File: config.mk
export PLATFORM = ihp-sg13g2
export DESIGN_NAME = cp0_intr_ctrl
export DESIGN_NICKNAME = d
export VERILOG_FILES = /design/src/rtl/cp0_intr_ctrl.sv
export SDC_FILE = /design/constraint.sdc
export NUM_CORES = 1
export LEC_CHECK = 0
export BUFFER_PORTS_ARGS = -buffer_cell sg13g2_buf_4
export CORE_MARGIN = 20
export CORE_UTILIZATION = 50
export DETAILED_ROUTE_END_ITERATION = 7
export HOLD_SLACK_MARGIN = 0.05
export PLACE_DENSITY = 0.82
export SETUP_SLACK_MARGIN = 0.1
export SYNTH_ARGS = -nofsm -noshare
export SYNTH_HDL_FRONTEND = slang
export SYNTH_SLANG_ARGS = --single-unit
File: constraint.sdc
create_clock -name clk -period 1.4 [get_ports clk]
set_input_delay 0.07 -clock clk [delete_from_list [all_inputs] [get_ports clk]]
set_output_delay 0.07 -clock clk [all_outputs]
set_load 0.02 [all_outputs]
File: src/rtl/cp0_intr_ctrl.sv
// Coprocessor-0 register file and interrupt/exception arbiter beside the M stage.
// Holds SR/Cause/EPC/PRId and decides, combinationally, when to redirect to the handler.
module cp0_intr_ctrl #(
  parameter logic [31:0] PRID_VAL     = 32'h2021_0007,
  parameter logic [31:0] HANDLER_ADDR = 32'h0000_4180
) (
  input  logic        clk,
  input  logic        reset,
  input  logic [5:0]  hwint,
  input  logic [31:0] pc_m,
  input  logic        bd_m,
  input  logic [4:0]  exccode_m,
  input  logic        eret_m,
  input  logic        we,
  input  logic [4:0]  cp0_addr,
  input  logic [31:0] wdata,
  output logic [31:0] rdata,
  output logic        req,
  output logic [31:0] handler_pc,
  output logic [31:0] epc_out,
  output logic        exl
);

  localparam logic [4:0] ADDR_SR    = 5'd12;
  localparam logic [4:0] ADDR_CAUSE = 5'd13;
  localparam logic [4:0] ADDR_EPC   = 5'd14;
  localparam logic [4:0] ADDR_PRID  = 5'd15;

  logic [5:0]  im_q, im_d;
  logic        exl_q, exl_d;
  logic        ie_q, ie_d;
  logic        bd_q, bd_d;
  logic [5:0]  ip_q, ip_d;
  logic [4:0]  exccode_q, exccode_d;
  logic [31:0] epc_q, epc_d;

  logic        int_req;
  logic        exc_req;
  logic [31:0] sr_val;
  logic [31:0] cause_val;

  // Interrupts look at the live lines so a request is taken in the cycle it appears.
  always_comb begin
    int_req = ie_q & ~exl_q & (|(hwint & im_q));
    exc_req = ~exl_q & (exccode_m != 5'd0);
    req     = ~reset & (int_req | exc_req);
  end

  always_comb begin
    im_d      = im_q;
    exl_d     = exl_q;
    ie_d      = ie_q;
    bd_d      = bd_q;
    ip_d      = hwint;
    exccode_d = exccode_q;
    epc_d     = epc_q;
    if (reset) begin
      im_d      = 6'd0;
      exl_d     = 1'b0;
      ie_d      = 1'b0;
      bd_d      = 1'b0;
      ip_d      = 6'd0;
      exccode_d = 5'd0;
      epc_d     = 32'd0;
    end else if (req) begin
      // The M-stage instruction is flushed, so its eret/mtc0 side effects are dropped.
      exl_d     = 1'b1;
      bd_d      = bd_m;
      epc_d     = bd_m ? (pc_m - 32'd4) : pc_m;
      exccode_d = int_req ? 5'd0 : exccode_m;
    end else begin
      if (eret_m) begin
        exl_d = 1'b0;
      end
      if (we) begin
        if (cp0_addr == ADDR_SR) begin
          im_d  = wdata[15:10];
          exl_d = wdata[1];
          ie_d  = wdata[0];
        end else if (cp0_addr == ADDR_EPC) begin
          epc_d = wdata;
        end
      end
    end
  end

  always_ff @(posedge clk) begin
    im_q      <= im_d;
    exl_q     <= exl_d;
    ie_q      <= ie_d;
    bd_q      <= bd_d;
    ip_q      <= ip_d;
    exccode_q <= exccode_d;
    epc_q     <= epc_d;
  end

  always_comb begin
    sr_val    = {16'd0, im_q, 8'd0, exl_q, ie_q};
    cause_val = {bd_q, 15'd0, ip_q, 3'd0, exccode_q, 2'd0};
    case (cp0_addr)
      ADDR_SR:    rdata = sr_val;
      ADDR_CAUSE: rdata = cause_val;
      ADDR_EPC:   rdata = epc_q;
      ADDR_PRID:  rdata = PRID_VAL;
      default:    rdata = 32'd0;
    endcase
    // Forward an in-flight EPC write so an eret in the same cycle returns to it.
    epc_out    = (we && (cp0_addr == ADDR_EPC)) ? wdata : epc_q;
    handler_pc = HANDLER_ADDR;
    exl        = exl_q;
  end

endmodule
==> flow_metrics.py, run 1 <==
metrics = {
    "synth": {
        "yosysTopAreaCellShare_pct": 36.48,
        "synth-seq-cells": 52,
        "synthCells": 464,
        "synth_common_cells": "55 x nor2_1, 53 x buf_1, 52 x dfrbpq_1",
        "synth-seq-area-share_pct": 36.48,
        "synth_top_area_cell": "dfrbpq_1",
        "synthFlopType": "dfrbpq_1",
        "synthTopCellsByArea": "dfrbpq_1 36%, mux2_2 8.0%, nor2_1 5.7%",
        "ys_types": 37,
        "yosysWarnings": 1,
        "postSynthAreaPerCell_um2": 15.05,
        "synth.most_common_cell": "nor2_1",
        "synth_area_um2": 6984,
    },
    "die": {
        "core_area_um2": 13340,
        "io_pins": 183,
        "fp.dieH_um": 158.2,
        "die-width_um": 158.2,
        "start_util_pct": 52.37,
        "tap_cells": 0,
        "row_count": 30,
        "dieArea_um2": 25020,
    },
    "timing": {
        "min_period_ns": 1.264,
        "tightest_slew_ns": 0.3122,
        "fmax_mhz": 791.2,
        "finalCritPeriodShare_pct": 90.28,
        "drv_slew": 0,
        "final_hold_viol_count": 0,
        "clock_skew_ns": 0.01205,
        "drv_fanout": 0,
        "rsz0062_at_grt": "true",
        "finalSetupViolCount": 0,
        "slew_headroom_pct": 87.55,
        "fin_hold_ws_ns": 0.07450,
        "fin_tns_setup_ns": 0,
    },
    "global_routing": {
        "track_usage_pct": 10.49,
        "antenna_found_initial": 0,
        "grt_pass1_vias": 4072,
        "gr-total-overflow": 0,
        "grt_max_degree": 9,
        "grt_first_pass_wirelength_mm": 28.79,
    },
    "setup_path": {
        "crit_arrival_ns": 1.38,
        "end_kind": "register",
        "crit_type": "input pin to register",
        "regToRegEndpoint": "im_q[5]",
        "reg2reg_from": "im_q[0]",
        "crit_end": "epc_q[27]",
        "rrSetupSlack_ns": 0.18,
        "startpoint_type": "input pin",
        "cp_max_fo": 6,
        "worstPathRequired_ns": 1.52,
        "crit_start": "pc_m[20]",
        "rr_worst_depth": 7,
    },
    "layout": {
        "antennaDiodeCount": 0,
        "nNetsFinal": 792,
        "fillCellCount": 606,
        "syn2layout_area_growth_pct": 44.56,
        "drive_gt1_share_pct": 32.86,
    },
    "drt": {
        "antenna_left": 0,
        "dr_total_vias": 3890,
        "route.metal4.wl_um": 466,
        "wire_per_inst_um": 27.50,
        "drt_wl_total_mm": 19.50,
        "wl_metal3_mm": 8.838,
        "dr.pass1.iters": 4,
        "vias_per_cell": 5.487,
        "drtIter0Drc": 223,
        "highest_layer": "Metal4",
        "drc_errors": 0,
        "drt-metal2-wl_mm": 10.19,
    },
    "job": {
        "max_cap_violations": 0,
    },
    "clock_tree": {
        "clk_pin_slew_worst_paths_ns": 0.05,
        "clk_path_buf_depth": 2,
        "clock_sinks": 52,
        "insertion_delay_ns": 0.25,
        "cts_tree": "built",
        "numCtsBuffers": 9,
        "htree_levels": 3,
        "root_buffer": "buf_4",
    },
    "pwr": {
        "p_per_area_nw_per_um2": 353.2,
        "power.leakage_nw": 282.1,
        "ir_worst_vdd_uv": 4785,
    },
    "placement": {
        "hpwl_mm": 16.21,
        "portBuffers": 150,
        "place.gp.congestion": 0.5833,
    },
    "min_path": {
        "min_path_type": "input pin to register",
    },
    "status": {
        "status": "finished, final reports clean",
    },
}
==> final cells by class <==
class                           instances  area [um^2]  area share [%]
Sequential cell                        52         2551           25.27
Clock inverter                          4        21.77          0.2157
Tie cell                               84        609.6           6.039
Inverter                               10        56.25          0.5572
Timing Repair Buffer                  221         2974           29.46
Clock buffer                            9        130.6           1.294
Multi-Input combinational cell        329         3752           37.17
==> registers in the layout, summed over array words and instances, names as in the netlist <==
signal     count
ip_q           6
exccode_q      5
ie_q           1
im_q           6
epc_q         32
bd_q           1
exl            1
==> per-stage QoR <==
step	util, %	worst slack (ns)	cells	cell area, um^2	total power (W)
5_1_grt	75.70	0.07037	709	10100	0.003697
4_1_cts	74.65	0.1102	701	9956	0.003555
6_report	75.70	0.1361	709	10100	0.003565
3_5_place_dp	71.07	0.1030	667	9478	0.002944
3_3_place_gp	71.07	0.1180	667	9478	0.002928
2_1_floorplan	-	0.2107	546	7579	0.002603
==> cells in the final DEF (no fill, tap or decap), types with 20 or more instances in the layout <==
cell type	instances
tiehi	55
buf_4	156
o21ai_1	24
nor2_1	54
dfrbpq_1	50
buf_1	35
nor3_2	20
mux2_2	28
a21oi_1	29
and2_1	20
tielo	29
==> worst max-delay path, cell delays in order <==
cell	delay, ns
dlygate4sd3_1	0.36
buf_4	0.08
or3_1	0.18
or2_2	0.20
or4_1	0.22
a221oi_1	0.20
nor2_1	0.08
==> repair_timing <==
action | CTS | global route
hold buffers | 19 | 2
endpoints found under the hold margin | 21 | 2
endpoints found under the setup margin | 2 | 29
resized for setup | 0 | 20
cloned | 0 | 0
pin swaps | 1 | 10
setup buffers | 2 | 6
==> where the power goes <==
group / internal, W / total [W] / switching (W)
sequential: 0.00212 / 0.00216 / 0.0000371
clock: 0.000246 / 0.000591 / 0.000345
combinational: 0.000416 / 0.000817 / 0.000400
total: 0.00278 / 0.00357 / 0.000782
==> how the worst min path moves through the flow <==
stage	start	endpoint	slack, ns	cells after the start
floorplan	hwint[0]	ip_q[0]	0.16	1
global placement	hwint[0]	ip_q[0]	0.23	2
detailed placement	hwint[0]	ip_q[0]	0.23	2
CTS	pc_m[0]	epc_q[0]	0.05	3
global route	pc_m[24]	epc_q[24]	0.07	3
finish	pc_m[23]	epc_q[23]	0.07	3
==> metal layers <==
layer   GRT usage, %  vias up
Metal5             0        -
Metal2         25.90     1764
Metal3         17.05      104
Metal4             0        0
Metal1             -     2022
==> kinds of logic (layout without fill, tap and decap cells) <==
group                  Yosys count  count (layout)  share of synthesized area [%]
XOR/XNOR                        14              14                          2.910
buffers and inverters           81             244                          9.666
AO/OA/AOI/OAI                   78              78                          11.24
other                            2              84                         0.2079
flip-flops                      52              52                          36.48
AND/OR/NAND/NOR                194             194                          27.59
multiplexers                    43              43                          11.90
(Power assumes the default switching activity.)
==> run 2, diff against run 1 <==
--- a/config.mk
+++ b/config.mk
@@ -6,11 +6,13 @@
 export NUM_CORES = 1
 export LEC_CHECK = 0
 export BUFFER_PORTS_ARGS = -buffer_cell sg13g2_buf_4
+export CELL_PAD_IN_SITES_DETAIL_PLACEMENT = 1
+export CELL_PAD_IN_SITES_GLOBAL_PLACEMENT = 2
 export CORE_MARGIN = 20
-export CORE_UTILIZATION = 50
+export CORE_UTILIZATION = 30
 export DETAILED_ROUTE_END_ITERATION = 7
 export HOLD_SLACK_MARGIN = 0.05
-export PLACE_DENSITY = 0.82
+export PLACE_DENSITY_LB_ADDON = 0.1
 export SETUP_SLACK_MARGIN = 0.1
 export SYNTH_ARGS = -nofsm -noshare
 export SYNTH_HDL_FRONTEND = slang
==> run 2 against run 1 <==
Against the previous run: clock-buffer cell count is the same; via count shrank 3.6%; global-route usage down 2.4 points; largest power group unchanged.
==> flow_metrics.py, run 2 (same netlist as run 1, synthesis figures left out) <==
metrics = {
    "placement": {
        "dpl_cell_area_um2": 9538,
        "place.gp.congestion": 0.5745,
        "portBuffers": 150,
        "hpwl_mm": 19.19,
    },
    "timing": {
        "tightest_slew_ns": 0.2801,
        "finalSetupViolCount": 0,
        "rsz0062_at_grt": "true",
        "fin_tns_setup_ns": 0,
        "fmax_mhz": 798.3,
        "slew_headroom_pct": 88.83,
        "finalCritPeriodShare_pct": 89.47,
        "fin_hold_ws_ns": 0.06498,
        "drv_slew": 0,
        "min_period_ns": 1.253,
        "drv_fanout": 0,
        "final_hold_viol_count": 0,
        "clock_skew_ns": 0.003842,
    },
    "setup_path": {
        "regToRegEndpoint": "im_q[4]",
        "worstPathRequired_ns": 1.46,
        "crit_start": "im_q[3]",
        "crit_arrival_ns": 1.32,
        "startpoint_type": "register",
        "end_kind": "register",
        "reg2reg_from": "im_q[3]",
        "rr_worst_depth": 9,
        "cp_max_fo": 5,
        "rrSetupSlack_ns": 0.15,
        "crit_end": "im_q[4]",
        "crit_type": "register to register",
    },
    "drt": {
        "drt_wl_total_mm": 22.29,
        "dr.pass1.iters": 4,
        "drt-metal2-wl_mm": 12.06,
        "route.metal4.wl_um": 51,
        "vias_per_cell": 5.348,
        "dr_total_vias": 3749,
        "wl_metal3_mm": 10.18,
        "antenna_left": 0,
        "drc_errors": 0,
        "drtIter0Drc": 131,
        "wire_per_inst_um": 31.79,
    },
    "pwr": {
        "p_switching_w": 0.0008639,
        "p_per_area_nw_per_um2": 387.9,
        "p_seq_share_pct": 56.0,
        "power.leakage_nw": 783.1,
        "ir_worst_vdd_uv": 4718,
        "p_sw_share_pct": 22.25,
        "combPwrFrac_pct": 20.8,
        "internal_power_w": 0.003017,
        "clkPwrFrac_pct": 23.2,
    },
    "clock_tree": {
        "htree_levels": 3,
        "insertion_delay_ns": 0.18,
        "numCtsBuffers": 9,
        "clk_pin_slew_worst_paths_ns": 0.03,
        "clk_path_buf_depth": 2,
        "clock_sinks": 52,
        "root_buffer": "buf_8",
        "cts_tree": "built",
    },
    "die": {
        "core_area_um2": 22430,
        "fp.dieH_um": 192.6,
        "die-width_um": 192.6,
        "row_count": 39,
        "io_pins": 183,
        "start_util_pct": 31.13,
        "dieArea_um2": 37090,
        "tap_cells": 0,
    },
    "global_routing": {
        "grt_first_pass_wirelength_mm": 32.87,
        "grt_pass1_vias": 4336,
        "antenna_found_initial": 0,
        "gr-total-overflow": 0,
        "track_usage_pct": 8.110,
        "grt_max_degree": 9,
    },
    "layout": {
        "max_flop_register": "epc_q",
        "antennaDiodeCount": 0,
        "layout_commonest_cell": "buf_4",
        "reg_top3": "epc_q: 32 flops, im_q: 6 flops, ip_q: 6 flops",
        "syn2layout_area_growth_pct": 43.28,
        "fin_area_um2": 10010,
        "nNetsFinal": 784,
        "fin_util_pct": 44.61,
        "drive_gt1_share_pct": 34.09,
        "final_cell_mix": "155 x buf_4, 55 x tiehi, 53 x nor2_1",
        "largest_reg_flops": 32,
    },
    "min_path": {
        "min_path_type": "input pin to register",
    },
    "status": {
        "status": "finished, final reports clean",
    },
    "job": {
        "max_cap_violations": 0,
    },
}
## run 2: per-layer routing
metal,GRT usage [%],up-vias,part of all wire [%]
Metal1,-,2011,-
Metal2,19.93,1721,54
Metal3,13.24,17,46
Metal4,0,0,0.23
Metal5,0,-,0
## run 2: critical path: stages, from the launching register on
cell      delay (ns)
dfrbpq_2        0.19
a22oi_1         0.11
nand3_1         0.12
buf_2           0.13
a221oi_1        0.15
buf_2           0.14
buf_1           0.09
buf_1           0.07
nand2b_1        0.07
a21oi_1         0.06
## run 2: stage by stage
step / total power [W] / setup WS (ns) / std cells
final: 0.003882 / 0.1474 / 701
after CTS: 0.003913 / 0.1133 / 692
after floorplan: 0.002603 / 0.2107 / 546
after global placement: 0.002970 / 0.07668 / 670
after global routing: 0.004057 / 0.02699 / 701
after detailed placement: 0.002982 / 0.04945 / 670
## run 2: how the worst min path moves through the flow
stage                     cells after the start       to  slack, ns      start
after floorplan                               1  ip_q[0]       0.16   hwint[0]
after detailed placement                      2  ip_q[0]       0.23   hwint[0]
after global routing                          3  im_q[2]       0.05  wdata[12]
final                                         3  im_q[2]       0.06  wdata[12]
after CTS                                     3  im_q[2]       0.05  wdata[12]
after global placement                        2  ip_q[1]       0.23   hwint[1]
## run 2: area by class of cell
class	count	area, um^2
Multi-Input combinational cell	329	3754
Clock buffer	9	212.3
Inverter	10	56.25
Sequential cell	52	2553
Timing Repair Buffer	213	2800
Clock inverter	4	21.77
Fill cell	1609	12430
Tie cell	84	609.6
## run 2: power by group through the flow
stage / Combinational (W) / Clock [W] / Sequential [W]
4_1_cts: 0.000806 / 0.000932 / 0.00217
3_3_place_gp: 0.000778 / 0 / 0.00219
3_5_place_dp: 0.000788 / 0 / 0.00219
2_1_floorplan: 0.000432 / 0 / 0.00217
5_1_grt: 0.000884 / 0.000991 / 0.00218
6_report: 0.000809 / 0.000900 / 0.00217
## run 2: what timing repair did
item | in CTS | in global routing
gates cloned | 0 | 0
setup buffers | 2 | 8
gates resized for setup | 2 | 9
hold buffers | 7 | 1
pin swaps | 1 | 3
endpoints found under the hold margin | 7 | 1
setup endpoints to repair | 6 | 27
==> run 3, diff against run 2 <==
--- a/config.mk
+++ b/config.mk
@@ -6,10 +6,10 @@
 export NUM_CORES = 1
 export LEC_CHECK = 0
 export BUFFER_PORTS_ARGS = -buffer_cell sg13g2_buf_4
-export CELL_PAD_IN_SITES_DETAIL_PLACEMENT = 1
-export CELL_PAD_IN_SITES_GLOBAL_PLACEMENT = 2
+export CELL_PAD_IN_SITES_DETAIL_PLACEMENT = 0
+export CELL_PAD_IN_SITES_GLOBAL_PLACEMENT = 1
 export CORE_MARGIN = 20
-export CORE_UTILIZATION = 30
+export CORE_UTILIZATION = 38
 export DETAILED_ROUTE_END_ITERATION = 7
 export HOLD_SLACK_MARGIN = 0.05
 export PLACE_DENSITY_LB_ADDON = 0.1
==> run 3 against run 2 <==
Against the previous run: clock-buffer cell count did not move; total power fell by 7.9%; clock power fell by 33%; register-to-register slack improved by 0.07 ns; global-route usage rose by 0.50 points; clock skew rose by 0.0054 ns; critical endpoint is now epc_q[27].
==> flow_metrics.py, run 3 (same netlist as run 1, synthesis figures left out) <==
metrics = {
    "layout": {
        "final_cell_mix": "165 x buf_4, 55 x nor2_1, 55 x tiehi",
        "syn2layout_area_growth_pct": 44.92,
        "antennaDiodeCount": 0,
        "nNetsFinal": 794,
        "layout_commonest_cell": "buf_4",
        "drive_gt1_share_pct": 33.19,
        "reg_top3": "epc_q: 32 flops, im_q: 6 flops, ip_q: 6 flops",
        "max_flop_register": "epc_q",
        "fin_area_um2": 10120,
        "layout.cells.non_filler": 711,
        "largest_reg_flops": 32,
    },
    "min_path": {
        "min_path_type": "input pin to register",
        "hold_path_depth": 3,
    },
    "setup_path": {
        "path_cells": "dlygate4sd3_1 -> buf_4 -> or3_1 -> or2_1 -> or4_1 -> a221oi_1 -> nor2_1",
        "end_kind": "register",
        "worstPathRequired_ns": 1.52,
        "cp_slowest_cell": "dlygate4sd3_1",
        "cp_slowest_stage_delay_ns": 0.36,
        "crit_arrival_ns": 1.38,
        "startpoint_type": "input pin",
        "crit_type": "input pin to register",
        "cp_max_fo": 7,
        "rr_worst_depth": 8,
    },
    "placement": {
        "hpwl_mm": 17.04,
        "placedCellCount": 670,
        "portBuffers": 150,
        "dpl_cell_area_um2": 9511,
        "place.gp.congestion": 0.5547,
    },
    "status": {
        "status": "finished, final reports clean",
    },
    "die": {
        "row_count": 35,
        "io_pins": 183,
        "tap_cells": 0,
        "fp.dieH_um": 175.6,
        "core_area_um2": 17910,
        "dieArea_um2": 30820,
        "start_util_pct": 39.00,
        "die-width_um": 175.6,
    },
    "timing": {
        "finalCritPeriodShare_pct": 89.90,
        "drv_slew": 0,
        "drv_fanout": 0,
        "tightest_slew_ns": 0.2832,
        "rsz0062_at_grt": "true",
        "fmax_mhz": 794.5,
        "slew_headroom_pct": 88.71,
        "finalSetupViolCount": 0,
        "clock_skew_ns": 0.009210,
        "final_hold_viol_count": 0,
        "min_period_ns": 1.259,
    },
    "global_routing": {
        "antenna_found_initial": 0,
        "gr-total-overflow": 0,
        "track_usage_pct": 8.609,
        "grt_pass1_vias": 4066,
        "grt_first_pass_wirelength_mm": 29.48,
        "grt_max_degree": 9,
    },
    "drt": {
        "drtIter0Drc": 146,
        "dr.pass1.iters": 5,
        "dr_total_vias": 3728,
        "drc_errors": 0,
        "antenna_left": 0,
        "wire_per_inst_um": 27.89,
        "vias_per_cell": 5.243,
        "drt_wl_total_mm": 19.83,
    },
    "clock_tree": {
        "clk_path_buf_depth": 2,
        "htree_levels": 3,
        "insertion_delay_ns": 0.24,
        "clock_sinks": 52,
        "clk_pin_slew_worst_paths_ns": 0.06,
        "numCtsBuffers": 9,
        "root_buffer": "buf_4",
        "cts_tree": "built",
    },
    "job": {
        "max_cap_violations": 0,
    },
    "pwr": {
        "p_per_area_nw_per_um2": 353.3,
        "total_power_w": 0.003576,
        "ir_worst_vdd_uv": 3694,
        "power.leakage_nw": 555.5,
    },
}
## run 3: changes by cell type in the layout (fill, tap and decap cells not counted)
cell           before  now
buf_1              35   29
buf_2              13   14
buf_4             155  165
buf_8              11    1
dfrbpq_1           49   52
dfrbpq_2            3    0
dlygate4sd3_1       8   23
nor2_1             53   55
nor2_2              2    0
nor3_1             15   14
nor3_2             20   21
## run 3: critical path: cells and delay by family
| family | cells | cell delay, ns |
|---|---|---|
| AND/OR/NAND/NOR | 4 | 0.67 |
| buffers and inverters | 2 | 0.44 |
| AO/OA/AOI/OAI | 1 | 0.19 |
## run 3: area by class of cell
cell class,instances,area (um^2)
fill,1021,7787
multi-input combinational,329,3754
timing repair buffer,223,3001
sequential,52,2547
tie,84,609.6
clock buffer,9,130.6
inverter,10,56.25
clock inverter,4,21.77
## run 3: metal layers
layer   wire length (um)  track usage, %
Metal4               240               0
Metal2             10900           22.15
Metal3              8687           13.32
Metal5                 0               0
## run 3: where the power goes
group | switching [W] | internal [W]
clock network | 0.000354 | 0.000247
registers | 0.0000373 | 0.00212
logic | 0.000398 | 0.000419
total | 0.000790 | 0.00279
## run 3: per-stage QoR
step	TNS (ns)	utilization, %	hold slack (ns)	setup WS [ns]
after CTS	0	55.96	0.05009	0.1238
after global placement	-0.3843	53.11	0.2280	-0.04015
after global routing	0	56.51	0.05998	0.08119
after floorplan	0	-	0.1601	0.2107
after detailed placement	-0.4920	53.11	0.2307	-0.06641
final	0	56.51	0.06634	0.1414
## run 3: path summary, 6_finish.rpt
path                            startpoint   endpoint  slack, ns
worst min-delay path              pc_m[24]  epc_q[24]       0.07
worst max-delay path              pc_m[22]  epc_q[27]       0.14
worst max register to register     im_q[3]   epc_q[5]       0.22
worst min register to register        bd_q       bd_q       0.30
## run 3: timing repair
item | in CTS | in global routing
hold buffers | 20 | 3
setup endpoints to repair | 17 | 26
gates resized for setup | 1 | 5
endpoints found under the hold margin | 24 | 3
setup buffers | 2 | 3
pin swaps | 2 | 1
